<file path="config.mk">
export PLATFORM = asap7
export DESIGN_NAME = l1_pmem_arbiter
export DESIGN_NICKNAME = d
export VERILOG_FILES = /design/src/rtl/l1_pmem_arbiter_pkg.sv /design/src/rtl/l1_pmem_arb_checker.sv /design/src/rtl/l1_pmem_arb_fsm.sv /design/src/rtl/l1_pmem_arbiter.sv
export SDC_FILE = /design/constraint.sdc
export NUM_CORES = 1
export LEC_CHECK = 0
export BUFFER_PORTS_ARGS = -buffer_cell BUFx2_ASAP7_75t_R
export CORE_AREA = 1 1 22.9 23.1
export CORNER = BC
export CTS_BUF_LIST = BUFx16f_ASAP7_75t_R
export CTS_CLUSTER_DIAMETER = 30
export CTS_CLUSTER_SIZE = 28
export DETAILED_ROUTE_END_ITERATION = 8
export DIE_AREA = 0 0 23.9 24.1
export PLACE_DENSITY = 0.8
export SLEW_MARGIN = 20
export SYNTH_ARGS = -nofsm -noshare
export SYNTH_HDL_FRONTEND = slang
export SYNTH_HIERARCHICAL = 1
export SYNTH_MINIMUM_KEEP_SIZE = 0
export SYNTH_SLANG_ARGS = --single-unit
</file>
<file path="constraint.sdc">
# times in ps, capacitances in fF
create_clock -name clk -period 270 [get_ports clk]
set_clock_uncertainty 5 [all_clocks]
set_input_delay 27 -clock clk [delete_from_list [all_inputs] [get_ports clk]]
set_output_delay 27 -clock clk [all_outputs]
set_load 1 [all_outputs]
</file>
<file path="src/rtl/l1_pmem_arbiter_pkg.sv">
// Shared L1/L2 line-memory types and the client identifier used by the L1 memory arbiter.
package lc3b_types;
  typedef logic [15:0]  lc3b_word;
  typedef logic [127:0] pmem_L1_bus;
  typedef enum logic {ICACHE = 1'b0, DCACHE = 1'b1} arb_client_t;

  function automatic arb_client_t other_client(input arb_client_t c);
    return (c == ICACHE) ? DCACHE : ICACHE;
  endfunction
endpackage

</file>
<file path="src/rtl/l1_pmem_arb_checker.sv">
// Protocol checks for the arbiter: exclusive dcache read/write and no L2 response without an open request.
module l1_pmem_arb_checker (
  input logic clk,
  input logic reset_n,
  input logic dcache_read,
  input logic dcache_write,
  input logic l2_resp,
  input logic l2_busy
);
  a_dcache_rw_exclusive: assert property (@(posedge clk) disable iff (!reset_n)
    !(dcache_read && dcache_write));

  a_l2_resp_requested: assert property (@(posedge clk) disable iff (!reset_n)
    !(l2_resp && !l2_busy));
endmodule

</file>
<file path="src/rtl/l1_pmem_arb_fsm.sv">
// Arbitration sequencer: picks a client in IDLE, tracks the L2 round trip and the post-response drain cycle.
module l1_pmem_arb_fsm
  import lc3b_types::*;
#(
  parameter int unsigned RR_ENABLE = 1
) (
  input  logic        clk,
  input  logic        reset_n,
  input  logic        icache_req,
  input  logic        dcache_req,
  input  logic        l2_resp,
  output arb_client_t grant_o,
  output arb_client_t sel_o,
  output logic        load_o,
  output logic        done_o,
  output logic        busy_o
);
  typedef enum logic [2:0] {
    S_IDLE  = 3'd0,
    S_ISSUE = 3'd1,
    S_WAIT  = 3'd2,
    S_RESP  = 3'd3,
    S_DRAIN = 3'd4
  } arb_state_t;

  arb_state_t  state_d, state_q;
  arb_client_t grant_d, grant_q;
  arb_client_t last_d, last_q;

  assign grant_o = grant_q;
  assign busy_o  = (state_q == S_ISSUE) || (state_q == S_WAIT);

  // Next-state, client selection and datapath load/capture strobes
  always_comb begin
    state_d = state_q;
    grant_d = grant_q;
    last_d  = last_q;
    sel_o   = grant_q;
    load_o  = 1'b0;
    done_o  = 1'b0;
    case (state_q)
      S_IDLE: begin
        if (icache_req && dcache_req) begin
          if (RR_ENABLE != 32'd0) begin
            sel_o = other_client(last_q);
          end else begin
            sel_o = DCACHE;
          end
        end else if (dcache_req) begin
          sel_o = DCACHE;
        end else begin
          sel_o = ICACHE;
        end
        if (icache_req || dcache_req) begin
          load_o  = 1'b1;
          grant_d = sel_o;
          last_d  = sel_o;
          state_d = S_ISSUE;
        end else begin
          state_d = S_IDLE;
        end
      end
      // a response already in the ISSUE cycle is handled exactly like one in WAIT
      S_ISSUE, S_WAIT: begin
        if (l2_resp) begin
          done_o  = 1'b1;
          state_d = S_RESP;
        end else begin
          state_d = S_WAIT;
        end
      end
      S_RESP:  state_d = S_DRAIN;
      S_DRAIN: state_d = S_IDLE;
      default: state_d = S_IDLE;
    endcase
  end

  // State, current grant and round-robin history registers
  always_ff @(posedge clk or negedge reset_n) begin
    if (!reset_n) begin
      state_q <= S_IDLE;
      grant_q <= ICACHE;
      last_q  <= ICACHE;
    end else begin
      state_q <= state_d;
      grant_q <= grant_d;
      last_q  <= last_d;
    end
  end
endmodule

</file>
<file path="src/rtl/l1_pmem_arbiter.sv">
// L1 icache/dcache to L2 line-memory arbiter: serves one client at a time over a single L2 port.
module l1_pmem_arbiter
  import lc3b_types::*;
#(
  parameter int unsigned ADDR_W    = 16,
  parameter int unsigned LINE_W    = 128,
  parameter int unsigned RR_ENABLE = 1
) (
  input  logic              clk,
  input  logic              reset_n,
  input  logic [ADDR_W-1:0] icache_address,
  input  logic              icache_read,
  output logic              icache_resp,
  output logic [LINE_W-1:0] icache_rdata,
  input  logic [ADDR_W-1:0] dcache_address,
  input  logic              dcache_read,
  input  logic              dcache_write,
  input  logic [LINE_W-1:0] dcache_wdata,
  output logic              dcache_resp,
  output logic [LINE_W-1:0] dcache_rdata,
  output logic [ADDR_W-1:0] l2_address,
  output logic              l2_read,
  output logic              l2_write,
  output logic [LINE_W-1:0] l2_wdata,
  input  logic [LINE_W-1:0] l2_rdata,
  input  logic              l2_resp
);
  arb_client_t       grant, sel;
  logic              load, done, busy;
  logic [ADDR_W-1:0] addr_d, addr_q;
  logic [LINE_W-1:0] wdata_d, wdata_q, line_d, line_q;
  logic              rd_d, rd_q, wr_d, wr_q;
  logic              iresp_d, iresp_q, dresp_d, dresp_q;

  l1_pmem_arb_fsm #(.RR_ENABLE(RR_ENABLE)) u_fsm (
    .clk        (clk),
    .reset_n    (reset_n),
    .icache_req (icache_read),
    .dcache_req (dcache_read | dcache_write),
    .l2_resp    (l2_resp),
    .grant_o    (grant),
    .sel_o      (sel),
    .load_o     (load),
    .done_o     (done),
    .busy_o     (busy)
  );

  l1_pmem_arb_checker u_chk (
    .clk          (clk),
    .reset_n      (reset_n),
    .dcache_read  (dcache_read),
    .dcache_write (dcache_write),
    .l2_resp      (l2_resp),
    .l2_busy      (busy)
  );

  // Downstream request registers, returned line and client response pulses
  always_comb begin
    addr_d  = addr_q;
    wdata_d = wdata_q;
    rd_d    = rd_q;
    wr_d    = wr_q;
    line_d  = line_q;
    iresp_d = 1'b0;
    dresp_d = 1'b0;
    if (load) begin
      if (sel == DCACHE) begin
        addr_d  = dcache_address;
        wdata_d = dcache_wdata;
        rd_d    = dcache_read;
        wr_d    = dcache_write;
      end else begin
        addr_d  = icache_address;
        wdata_d = wdata_q;
        rd_d    = 1'b1;
        wr_d    = 1'b0;
      end
    end else if (done) begin
      rd_d = 1'b0;
      wr_d = 1'b0;
      // writes leave the last read line visible on rdata
      if (rd_q) begin
        line_d = l2_rdata;
      end else begin
        line_d = line_q;
      end
      if (grant == DCACHE) begin
        dresp_d = 1'b1;
      end else begin
        iresp_d = 1'b1;
      end
    end else begin
      addr_d = addr_q;
    end
  end

  // Datapath registers; reset abandons any transaction in flight
  always_ff @(posedge clk or negedge reset_n) begin
    if (!reset_n) begin
      addr_q  <= {ADDR_W{1'b0}};
      wdata_q <= {LINE_W{1'b0}};
      line_q  <= {LINE_W{1'b0}};
      rd_q    <= 1'b0;
      wr_q    <= 1'b0;
      iresp_q <= 1'b0;
      dresp_q <= 1'b0;
    end else begin
      addr_q  <= addr_d;
      wdata_q <= wdata_d;
      line_q  <= line_d;
      rd_q    <= rd_d;
      wr_q    <= wr_d;
      iresp_q <= iresp_d;
      dresp_q <= dresp_d;
    end
  end

  assign l2_address   = addr_q;
  assign l2_read      = rd_q;
  assign l2_write     = wr_q;
  assign l2_wdata     = wdata_q;
  assign icache_resp  = iresp_q;
  assign dcache_resp  = dresp_q;
  assign icache_rdata = line_q;
  assign dcache_rdata = line_q;
endmodule
</file>
**Word level (Yosys, flattened, before mapping)**

Index checks and enable logic that the tools add are counted.

- Bits in registers: 280
- Input port bits: 294

- Equality and inequality tests: 3
- Mux-type cells: 22
- Bitwise logic cells: 2
- Reduce and logical (&&, ||, !) cells: 8

Operators by type and width:

| cell | number |
|---|---|
| 2-to-1 mux 1 bit | 20 |
| 2-to-1 mux 16 bit | 1 |
| one-hot mux 3 bit (3 select lines) | 1 |
| equality test 3 x 2 -> 1 bit, second input constant | 2 |
| AND reduction 2 bit | 2 |
| equality test 3 x 1 -> 1 bit, second input constant | 1 |
| zero test 3 bit | 1 |
| AND reduction 3 bit | 1 |
| nonzero test 2 bit | 1 |
| OR reduction 2 bit | 1 |
| logical AND 1 bit | 1 |
| logical OR 1 bit | 1 |
| inverter 1 bit | 1 |
| OR 1 bit | 1 |

**Depth between registers and ports, before layout**

Gate-level depths: netlist (run 1).

- Depth after elaboration: 6
- Gate-level depth with buffers: 8
- Mapped depth without buffers: 6

**By module**

Netlist (run 1), hierarchy kept.

By module, submodules not included:

| module | times used | cells each | area each (sq um) |
|---|---|---|---|
| l1_pmem_arbiter | 1 | 1375 | 192.004 |
| l1_pmem_arb_fsm | 1 | 25 | 3.426 |

**Least setup slack after synthesis (run 1)**

No wires, ideal clock.

- Path type: reg2reg
- From: register u_fsm.state_q[2]
- To: register addr_q[13] (netlist: l2_address[13])
- Setup time: 15.1 ps
- Data arrival time: 186.8 ps
- Slack: 63.1 ps
- Stages on the path, launching flop included: 9
- Buffers on the path: 3
- Period minus slack after synthesis: 206.9 ps
- Cells stage by stage: DFFASRHQNx1 -> AND3x4 -> NOR2x1 -> AO21x1 -> BUFx6f -> BUFx6f -> BUFx2 -> OA211x2 -> AOI21x1

- Cells in the longest elaborated chain, start to end: 3

Ends and longest elaborated chain:

| item | RTL line | text |
|---|---|---|
| from (decl) | l1_pmem_arb_fsm.sv:26 | `arb_state_t state_d, state_q;` |
| from (signal assigned) | l1_pmem_arb_fsm.sv:85 | `state_q <= state_d;` |
| zero test 3 bit | l1_pmem_arb_fsm.sv:41 | `case (state_q)` |
| 2-to-1 mux 1 bit | l1_pmem_arb_fsm.sv:41 |  |
| named net sel | l1_pmem_arbiter.sv:28 | `arb_client_t grant, sel;` |
| 2-to-1 mux 16 bit | l1_pmem_arbiter.sv:67 | `if (sel == DCACHE) begin` |
| to (signal assigned) | l1_pmem_arbiter.sv:100 | `addr_q <= {ADDR_W{1'b0}};` |
| to (signal assigned) | l1_pmem_arbiter.sv:108 | `addr_q <= addr_d;` |
| to (decl) | l1_pmem_arbiter.sv:30 | `logic [ADDR_W-1:0] addr_d, addr_q;` |

The timed path passes the listed nets, and every way through them passes these cells.
A chain may end at the register's enable or synchronous reset.

**Final worst setup path (run 1)**

- From: register u_fsm.state_q[0]
- To: register addr_q[4] (netlist: l2_address[4])

The elaborated chain is that of the path after synthesis.

==> results of run 1 <==
worst max path at each step:
stage / start / to / slack (ps) / cells after the start
floorplan: u_fsm/state_q[2] / l2_address[13] / 63 / 8
global placement: u_fsm/state_q[2] / dcache_rdata[77] / 39 / 6
detailed placement: u_fsm/state_q[1] / l2_address[13] / 37 / 6
CTS: u_fsm/state_q[1] / l2_address[1] / 14 / 8
global route: u_fsm/state_q[1] / l2_address[1] / 4 / 8
finish: u_fsm/state_q[0] / l2_address[4] / 8 / 9
synth_stat cells:
cell	number	area share
NOR2x1_ASAP7_75t_R	1	0.00045
OA21x2_ASAP7_75t_R	132	0.069
BUFx6f_ASAP7_75t_R	4	0.0030
BUFx12f_ASAP7_75t_R	11	0.015
BUFx4f_ASAP7_75t_R	3	0.0018
NAND2x2_ASAP7_75t_R	1	0.00075
AND3x1_ASAP7_75t_R	132	0.059
AOI21x1_ASAP7_75t_R	16	0.0095
AND3x4_ASAP7_75t_R	2	0.0021
AO32x1_ASAP7_75t_R	1	0.00060
OR4x1_ASAP7_75t_R	128	0.067
NAND2x1_ASAP7_75t_R	17	0.0076
AO21x1_ASAP7_75t_R	130	0.058
OR3x1_ASAP7_75t_R	1	0.00045
BUFx3_ASAP7_75t_R	10	0.0045
INVx2_ASAP7_75t_R	3	0.00090
INVx1_ASAP7_75t_R	296	0.066
OA211x2_ASAP7_75t_R	17	0.010
OR2x2_ASAP7_75t_R	2	0.00090
AO21x2_ASAP7_75t_R	1	0.00052
BUFx2_ASAP7_75t_R	206	0.077
DFFASRHQNx1_ASAP7_75t_R	280	0.54
TIEHIx1_ASAP7_75t_R	2	0.00045
XOR2x2_ASAP7_75t_R	1	0.00082
AND4x2_ASAP7_75t_R	1	0.00060
AND2x2_ASAP7_75t_R	2	0.00090
cell families (layout without fill, tap and decap cells):
family / after synthesis / in the layout / share of synthesized area
XOR/XNOR: 1 / 1 / 0.000821
buffers and inverters: 533 / 1467 / 0.168
AND/OR/NAND/NOR: 287 / 287 / 0.140
other: 2 / 280 / 0.000448
flip-flops: 280 / 280 / 0.543
AO/OA/AOI/OAI: 297 / 297 / 0.148
power groups by stage:
stage          logic, µW  registers (µW)  clock network [µW]
2_1_floorplan       3930            3040                   0
3_3_place_gp        5160            3070                   0
3_5_place_dp        5210            3080                   0
4_1_cts             5420            3040                 947
5_1_grt             5710            3080                 982
6_report            5500            3050                 941
layer usage:
layer / up-vias / routed length [µm]
M6: 0 / 3
M5: 5 / 536
M3: 2167 / 3110
M2: 9490 / 1760
M4: 497 / 1070
M1: 6518 / -
M7: - / 0
sequential cells by signal, summed over array words and instances (netlist names):
register       cells
l2_address        16
icache_resp        1
l2_write           1
dcache_resp        1
dcache_rdata     128
u_fsm/state_q      3
l2_read            1
l2_wdata         128
u_fsm/grant_o      1
timing repair:
| item | in CTS | in global routing |
|---|---|---|
| hold endpoints to repair | 314 | 1 |
| hold buffers | 407 | 1 |
| resized for setup | 0 | 0 |
| setup buffers | 0 | 0 |
| endpoints found under the setup margin | 0 | 0 |
cell type report:
cell class	count	area [µm²]
fillers	1959	195
flip-flops and latches	280	106
repair buffers	1155	86.1
multi-input cells	585	56.4
inverters	299	13.1
tie cells	280	12.2
well taps	162	4.72
clock buffers	13	4.17
critical path, delay by kind of cell, from the launching register on:
kind	cells	cell delay, ps
buffers and inverters	3	75
AOI/OAI and AO/OA	3	56
DFF	1	53
and+or+nand+nor	3	48
through the flow:
step,hold WS [ps],instance area (µm²),instances
5_1_grt,0.204,283,2774
3_3_place_gp,34.2,249,2353
6_report,-0.785,283,2774
2_1_floorplan,5.10,208,1678
3_5_place_dp,33.7,249,2353
4_1_cts,0.0710,283,2773
==> qor.csv, run 1 <==
stage,metric,value,unit
grt,gr-max-usage-layer,M2,
floorplanning,die_x,23.9,µm
sta,timing.fmax,3.81,GHz
clock_tree,cts_htree_levels,1,
clock_tree,clock-root-buffer,BUFx16f_ASAP7_75t_R,
pwr,power_per_cell_area,33500,nW/µm²
placement,port_buffers,697,
placement,routability_congestion,0.586,
setup_path,setup.worst_path.start_class,register,
sta,final.setup.tns,0,ps
min_path,hold_class,in2reg,
setup_path,reg2reg_from,u_fsm/state_q[0],
status,run_status,finished with violations,
pwr,sequentialPowerShare,0.321,
clock_tree,clock_tree.buffer_depth,3,
sta,worst_slew_pin_slew,207,ps
pwr,netSwitchingPower,3650,µW
synthesis,syn_inst,1400,
pwr,p_sw_frac,0.385,
sta,hold_ws,-0.785,ps
floorplanning,starting_density_of_the_core,0.409,
sta,hold_viol,2,
final_layout,post_synthesis_to_final_layout_area_growth,44.8,%
clock_tree,path_clk_slew,23,ps
min_path,hold_end,l2_wdata[81],
synthesis,avgSynthCellArea,0.140,µm²
final_layout,utilization,0.592,
drt,drt-pass1-iter-count,4,
clock_tree,cts_buffers,13,
drt,number_of_vias_after_detailed_routing,18700,
synthesis,yosysSeqAreaShare,0.543,
setup_path,crit_path_max_fanout,42,
sta,fin_crit_sh,0.972,
clock_tree,cts.sink_count,280,
min_path,hold-path-cell-count,4,
placement,detailedPlacementHpwl,4.40,mm
final_layout,total_number_of_nets_in_the_final_design,2908,
pwr,power.internal,5840,µW
pwr,combPwrFrac,0.580,
clock_tree,clock_network_latency_to_the_later_pin_of_the_worst_skew_pair,53,ps
placement,preCtsSetupSlack,37.3,ps
pwr,static-leakage-power,0.135,µW
synthesis,post_synth_instance_area,195,µm²
pwr,total_power,9490,µW
grt,grt_util_m3,0.262,
grt,leftover_overflow_at_the_end_of_global_routing,0,
sta,count_of_final_setup_violators,0,
floorplanning,dieArea,576,µm²
pwr,power.ir.vdd_worst,18.3,mV
synthesis,synth_warnings,33,
grt,use_m2,0.267,
synthesis,post_synth_num_cell_types,26,
setup_path,worstReg2RegEnd,l2_address[4],
setup_path,timing.critical_path.cells,AND3x4 -> NOR2x1 -> AO21x2 -> BUFx3 -> NAND2x1 -> OA211x2 -> BUFx2 -> AOI21x1 -> BUFx2,
setup_path,critical-path-slowest-cell,DFFASRHQNx1_ASAP7_75t_R,
grt,grt.m4_usage,0.0503,
drt,drtAntennaViolNets,0,
setup_path,r2r_slack,8,ps
setup_path,cp_data_required_time,307,ps
sta,rsz_0062_raised_after_global_routing,no,
sta,period_minus_slack,262,ps
final_layout,layout-drive-gt1-share,0.510,
grt,largest_net_degree_at_the_start_of_global_routing,63,
clock_tree,tritoncts,done,
drt,dr.first_iter.drc_count,536,
final_layout,mostFrequentLayoutCells,"BUFx2_ASAP7_75t_R, INVx1_ASAP7_75t_R, DFFASRHQNx1_ASAP7_75t_R, TIEHIx1_ASAP7_75t_R",
sta,timing_max_transition_violations_final,0,
setup_path,cp_data_arrival_time,299,ps
drt,postRouteWirelength,6.48,mm
setup_path,reg2reg_depth,9,
run,max_cap_viol_count,0,
synthesis,yosys_register_bits,280,
status,violations,negative hold slack,
floorplanning,std_cell_rows,81,
drt,remaining_design_rule_violation_count,0,
setup_path,worst_path_largest_cell_delay,53,ps
min_path,min_from,dcache_wdata[81],
floorplanning,fp.dieH,24.1,µm
grt,first_global_vias,17700,
final_layout,most_frequent_standard_cell_in_the_layout_excluding_fill_and_tap_cells,BUFx2_ASAP7_75t_R,
pwr,power.clock.fraction,0.099,
floorplanning,boundaryPins,698,
final_layout,n_diodes,0,
sta,timing.final.ws_setup,7.65,ps
floorplanning,core_region,478,µm²
drt,drt-vias-per-instance,6.73,
setup_path,critical_path.most_common_cell,BUFx2_ASAP7_75t_R,
setup_path,worstSetupPathType,reg2reg,
drt,wire_per_inst,2.33,µm
sta,timing.max_slew.rel_slack,0.353,
grt,track_usage,0.130,
grt,grt_pass1_wl,9.60,mm
setup_path,end_kind,register,
Note: power is estimated with default switching activity, not from simulation.
==> run 2, diff against run 1 <==
BUFFER_PORTS_ARGS = -buffer_cell BUFx4_ASAP7_75t_R   (was -buffer_cell BUFx2_ASAP7_75t_R)
CTS_CLUSTER_SIZE = 30   (was 28)
==> run 2 against run 1 <==
Sequential cell count did not move. Worst hold slack improved by 4.2 ps. Total power rose by 7.3%. Critical path depth fell by 2. Count of clock-buffer cells in the layout did not move. Worst setup slack got worse by 7.1 ps. Largest power group unchanged. The run now ends clean. Critical endpoint is now dcache_rdata[76]. Largest cell class unchanged. Non-clock buffer count fell by 213.
==> qor.csv, run 2 (synthesized netlist as in run 1, its figures left out) <==
stage,metric,value,unit
drt,wire_per_inst,2.40,µm
drt,dr_wl_m4,920,µm
pwr,power.clock.fraction,0.096,
setup_path,reg2reg_from,u_fsm/state_q[0],
final_layout,utilization,0.603,
setup_path,worstSetupPathType,reg2reg,
setup_path,setup.worst_path.start_class,register,
final_layout,layout-drive-gt1-share,0.467,
floorplanning,boundaryPins,698,
min_path,hold_end,l2_wdata[97],
sta,hold_viol,0,
clock_tree,path_clk_slew,20,ps
sta,rsz_0062_raised_after_global_routing,no,
clock_tree,clock_network_latency_to_the_later_pin_of_the_worst_skew_pair,53,ps
pwr,combPwrFrac,0.607,
final_layout,total_number_of_nets_in_the_final_design,2695,
sta,fin_crit_sh,0.998,
clock_tree,cts_buffers,13,
final_layout,most_frequent_standard_cell_in_the_layout_excluding_fill_and_tap_cells,BUFx4_ASAP7_75t_R,
clock_tree,cts_htree_levels,1,
drt,drt-vias-per-instance,6.79,
pwr,power_per_cell_area,35300,nW/µm²
floorplanning,die_x,23.9,µm
final_layout,n_diodes,0,
drt,route.layer.m2.wl,1.80,mm
floorplanning,fp.dieH,24.1,µm
setup_path,crit_path_max_fanout,50,
drt,highest_layer,M5,
pwr,netSwitchingPower,3590,µW
sta,worst_slew_pin_slew,150,ps
pwr,sequentialPowerShare,0.298,
sta,timing_max_transition_violations_final,0,
drt,remaining_design_rule_violation_count,0,
setup_path,cp_data_required_time,312,ps
sta,period_minus_slack,269,ps
min_path,hold-path-cell-count,4,
sta,timing.final.ws_setup,0.523,ps
min_path,hold_class,in2reg,
floorplanning,dieArea,576,µm²
setup_path,worstReg2RegEnd,dcache_rdata[76],
floorplanning,std_cell_rows,81,
status,run_status,"finished, final reports clean",
setup_path,r2r_slack,0.5,ps
sta,hold_ws,3.40,ps
grt,largest_net_degree_at_the_start_of_global_routing,143,
min_path,min_from,dcache_wdata[97],
drt,postRouteWirelength,6.16,mm
final_layout,post_synthesis_to_final_layout_area_growth,47.6,%
floorplanning,starting_density_of_the_core,0.409,
placement,postPlaceCellArea,268,µm²
final_layout,final_design_area_no_fill,288,µm²
placement,port_buffers,697,
clock_tree,cts.sink_count,280,
setup_path,cp_data_arrival_time,312,ps
drt,drt-pass1-iter-count,4,
clock_tree,clock_tree.buffer_depth,3,
pwr,power.internal,6600,µW
pwr,static-leakage-power,0.150,µW
drt,drtAntennaViolNets,0,
setup_path,reg2reg_depth,7,
final_layout,mostFrequentLayoutCells,"BUFx4_ASAP7_75t_R, INVx1_ASAP7_75t_R, DFFASRHQNx1_ASAP7_75t_R, TIEHIx1_ASAP7_75t_R, BUFx2_ASAP7_75t_R",
grt,first_global_vias,16300,
placement,routability_congestion,0.580,
grt,grt_pass1_wl,9.08,mm
pwr,p_sw_frac,0.352,
setup_path,end_kind,register,
pwr,power.ir.vdd_worst,16.8,mV
placement,preCtsSetupSlack,2.81,ps
sta,timing.max_slew.rel_slack,0.530,
drt,number_of_vias_after_detailed_routing,17400,
drt,dr.first_iter.drc_count,404,
clock_tree,tritoncts,done,
grt,leftover_overflow_at_the_end_of_global_routing,0,
sta,count_of_final_setup_violators,0,
placement,detailedPlacementHpwl,4.53,mm
sta,final.setup.tns,0,ps
run,max_cap_viol_count,0,
sta,timing.fmax,3.71,GHz
grt,track_usage,0.123,
clock_tree,clock-root-buffer,BUFx16f_ASAP7_75t_R,
drt,dr_wl_m3,2.98,mm
floorplanning,core_region,478,µm²
run 2: changes by cell type in the layout (fill, tap and decap cells not counted), moves of 3 or more:
cell                before  now
BUFx4_ASAP7_75t_R        0  696
BUFx2_ASAP7_75t_R     1104  200
BUFx6f_ASAP7_75t_R      20   15
BUFx3_ASAP7_75t_R       30   27
run 2: worst max-delay path by stage:
stage / start / end / slack [ps]
floorplan: u_fsm/state_q[2] / l2_address[13] / 63
global placement: u_fsm/state_q[1] / dcache_rdata[28] / 35
finish: u_fsm/state_q[0] / dcache_rdata[76] / 0.5
global route: u_fsm/state_q[0] / dcache_rdata[21] / 6
detailed placement: u_fsm/state_q[1] / dcache_rdata[42] / 3
CTS: u_fsm/state_q[1] / dcache_rdata[55] / 2
run 2: metrics by stage:
stage	total power [µW]	instances
6_report	10200	2562
5_1_grt	10500	2562
4_1_cts	10100	2557
3_5_place_dp	9060	2343
3_3_place_gp	9000	2343
2_1_floorplan	6980	1678
run 2: metal layers:
| metal | vias to the layer above | track usage |
|---|---|---|
| M6 | 0 | 0 |
| M4 | 449 | 0.0537 |
| M7 | - | 0 |
| M3 | 1749 | 0.249 |
| M2 | 9116 | 0.254 |
| M5 | 0 | 0.0488 |
| M1 | 6093 | - |
run 2: power groups by stage:
| stage | clock, µW | sequential, µW | combinational, µW |
|---|---|---|---|
| 2_1_floorplan | 0 | 3040 | 3930 |
| 3_3_place_gp | 0 | 3070 | 5930 |
| 3_5_place_dp | 0 | 3080 | 5980 |
| 4_1_cts | 978 | 3040 | 6110 |
| 5_1_grt | 1020 | 3060 | 6400 |
| 6_report | 975 | 3030 | 6180 |
run 2: timing repair:
item                       4_1_cts  5_1_grt
setup endpoints to repair        0       86
gates resized for setup          0        2
hold endpoints to repair       236        0
hold buffers                   200        0
setup buffers                    0        3
run 2: final cells by class:
| cell class | instances | area (µm²) |
|---|---|---|
| Inverter | 299 | 13.1 |
| Clock inverter | 1 | 0.437 |
| Clock buffer | 13 | 4.17 |
| Tap cell | 162 | 4.72 |
| Fill cell | 2003 | 190 |
| Sequential cell | 280 | 106 |
| Timing Repair Buffer | 942 | 91.2 |
| Tie cell | 280 | 12.2 |
| Multi-Input combinational cell | 585 | 56.4 |
run 2: worst max-delay path, cell delays in order (launching register included):
cell	delay, ps
DFFASRHQNx1_ASAP7_75t_R	50
BUFx3_ASAP7_75t_R	18
AND3x4_ASAP7_75t_R	22
OA21x2_ASAP7_75t_R	22
BUFx3_ASAP7_75t_R	28
BUFx6f_ASAP7_75t_R	23
OR4x1_ASAP7_75t_R	41
OA21x2_ASAP7_75t_R	14
==> run 3, diff against run 2 <==
CELL_PAD_IN_SITES_DETAIL_PLACEMENT = 0   (was default)
CELL_PAD_IN_SITES_GLOBAL_PLACEMENT = 2   (was default)
CORE_AREA = default   (was 1 1 22.9 23.1)
CORE_MARGIN = 1   (was default)
CORE_UTILIZATION = 30   (was default)
DIE_AREA = default   (was 0 0 23.9 24.1)
PLACE_DENSITY = 0.92   (was 0.8)
==> run 3 against run 2 <==
Wire length rose by 1.2%. Sequential power about the same. Via count decreased by 1.2%. Combinational power hardly changed. Die area grew 32%. Count of clock-buffer cells in the layout did not move. Final cell count grew 5.3%. Cell area grew 2.3%. Register-to-register slack improved by 11 ps. Core utilization shrank 15 points. Worst hold slack better by 1.2 ps. Critical path type unchanged.
==> qor.csv, run 3 (synthesized netlist as in run 1, its figures left out) <==
stage,metric,value,unit
status,run_status,"finished, final reports clean",
pwr,power_per_cell_area,34500,nW/µm²
drt,dr.first_iter.drc_count,440,
sta,count_of_final_setup_violators,0,
sta,rsz_0062_raised_after_global_routing,no,
clock_tree,clock_network_latency_to_the_later_pin_of_the_worst_skew_pair,52,ps
pwr,power.ir.vdd_worst,8.03,mV
sta,fin_crit_sh,0.956,
min_path,hold_class,in2reg,
placement,port_buffers,697,
setup_path,worst_path_largest_cell_delay,55,ps
clock_tree,cts_htree_levels,1,
pwr,static-leakage-power,0.154,µW
clock_tree,tritoncts,done,
pwr,power.internal,6610,µW
pwr,power.clock.fraction,0.096,
floorplanning,boundaryPins,698,
sta,hold_viol,0,
clock_tree,postCtsResizedCells,0,
grt,grt_pass1_wl,9.28,mm
placement,routability_congestion,0.591,
setup_path,end_kind,register,
final_layout,mostFrequentLayoutCells,"BUFx4_ASAP7_75t_R, INVx1_ASAP7_75t_R, DFFASRHQNx1_ASAP7_75t_R, TIEHIx1_ASAP7_75t_R, BUFx2_ASAP7_75t_R",
setup_path,worst-path-buf-inv,2,
sta,worst_slew_pin_slew,230,ps
setup_path,cp_data_required_time,305,ps
drt,drt-pass1-iter-count,4,
clock_tree,clock_tree.buffer_depth,3,
grt,leftover_overflow_at_the_end_of_global_routing,0,
floorplanning,die_x,27.5,µm
clock_tree,clock-root-buffer,BUFx16f_ASAP7_75t_R,
sta,final.setup.tns,0,ps
pwr,sequentialPowerShare,0.297,
sta,timing.max_slew.rel_slack,0.280,
setup_path,setup.worst_path.start_class,register,
setup_path,worstSetupPathType,reg2reg,
clock_tree,post_cts.repair.setup_buffers,0,
placement,detailedPlacementHpwl,4.72,mm
grt,largest_net_degree_at_the_start_of_global_routing,79,
final_layout,layout-drive-gt1-share,0.479,
drt,wire_per_inst,2.31,µm
final_layout,most_frequent_standard_cell_in_the_layout_excluding_fill_and_tap_cells,BUFx4_ASAP7_75t_R,
setup_path,critPathTopFamily,compound AO/OA/AOI/OAI gates,
sta,period_minus_slack,258,ps
floorplanning,dieArea,758,µm²
clock_tree,cts_buffers,13,
final_layout,n_diodes,0,
pwr,combPwrFrac,0.607,
clock_tree,cts.sink_count,280,
floorplanning,std_cell_rows,94,
drt,number_of_vias_after_detailed_routing,17200,
final_layout,post_synthesis_to_final_layout_area_growth,51.0,%
pwr,p_sw_frac,0.351,
run,max_cap_viol_count,0,
clock_tree,cts.hold.buffers_added,257,
drt,drt-vias-per-instance,6.37,
setup_path,critical-path-slowest-cell,DFFASRHQNx1_ASAP7_75t_R,
grt,track_usage,0.0952,
pwr,netSwitchingPower,3580,µW
setup_path,crit_path_max_fanout,52,
drt,drtAntennaViolNets,0,
setup_path,cp_data_arrival_time,293,ps
floorplanning,core_region,647,µm²
grt,first_global_vias,16300,
clock_tree,path_clk_slew,19,ps
sta,hold_ws,4.59,ps
sta,timing.fmax,3.87,GHz
setup_path,timing.critical_path.cells,AND3x4 -> OA21x2 -> BUFx6f -> OA211x2 -> BUFx2 -> AOI21x1,
final_layout,total_number_of_nets_in_the_final_design,2756,
floorplanning,fp.dieH,27.5,µm
floorplanning,starting_density_of_the_core,0.302,
drt,postRouteWirelength,6.23,mm
sta,timing_max_transition_violations_final,0,
drt,remaining_design_rule_violation_count,0,
==> run 3: changes by cell type in the layout (fill, tap and decap cells not counted), sizes merged <==
cell  previous run  this run
BUF            955      1016
==> run 3: worst paths after layout <==
kind                       cells after the start  slack, ps                 to        startpoint
min in group asynchronous                      4          6  dcache_rdata[111]           reset_n
max                                            6         12     l2_address[14]  u_fsm/state_q[1]
max in group asynchronous                      5        140  dcache_rdata[104]           reset_n
min reg2reg                                    1         34     l2_address[15]    l2_address[15]
max reg2reg                                    6         12     l2_address[14]  u_fsm/state_q[1]
min                                            4          5       l2_wdata[25]  dcache_wdata[25]
==> run 3: routing by layer <==
| metal | vias up | GRT usage | wire length, µm | part of all wire |
|---|---|---|---|---|
| M1 | 6215 | - | - | - |
| M2 | 9179 | 0.209 | 2190 | 0.35 |
| M3 | 1353 | 0.185 | 2900 | 0.46 |
| M4 | 446 | 0.0358 | 682 | 0.11 |
| M5 | 0 | 0.0391 | 468 | 0.075 |
| M6 | 0 | 0 | 0 | 0 |
| M7 | - | 0 | 0 | 0 |
==> run 3: final cells by class <==
class / count / area, µm²
tie cells: 280 / 12.2
multi-input cells: 585 / 56.4
fillers: 3139 / 352
well taps: 236 / 6.88
flip-flops and latches: 280 / 106
repair buffers: 1003 / 95.7
inverters: 299 / 13.1
clock inverters: 1 / 0.437
clock buffers: 13 / 4.17
==> run 3: metrics by stage <==
| stage | cell area [µm²] | total power (µW) | std cells | worst slack [ps] | util |
|---|---|---|---|---|---|
| 2_1_floorplan | 208 | 6980 | 1678 | 63.1 | - |
| 3_3_place_gp | 272 | 9110 | 2425 | 37.6 | 0.420 |
| 3_5_place_dp | 272 | 9150 | 2425 | 34.8 | 0.420 |
| 4_1_cts | 295 | 10200 | 2696 | 28.1 | 0.456 |
| 5_1_grt | 295 | 10500 | 2697 | 7.04 | 0.456 |
| 6_report | 295 | 10200 | 2697 | 11.8 | 0.456 |
==> run 3: power groups by stage <==
| stage | clock network (µW) | logic (µW) | registers (µW) |
|---|---|---|---|
| floorplan | 0 | 3930 | 3040 |
| global placement | 0 | 6040 | 3070 |
| detailed placement | 0 | 6070 | 3080 |
| CTS | 991 | 6220 | 3040 |
| global route | 1030 | 6450 | 3060 |
| finish | 980 | 6180 | 3030 |
==> run 3: worst register-to-register path, delay by kind of cell, from the launching register on <==
kind	cells	stage delay (ps)
flip-flops	1	55
AO/OA/AOI/OAI	3	119
AND/OR/NAND/NOR	1	30
buffers and inverters	2	36
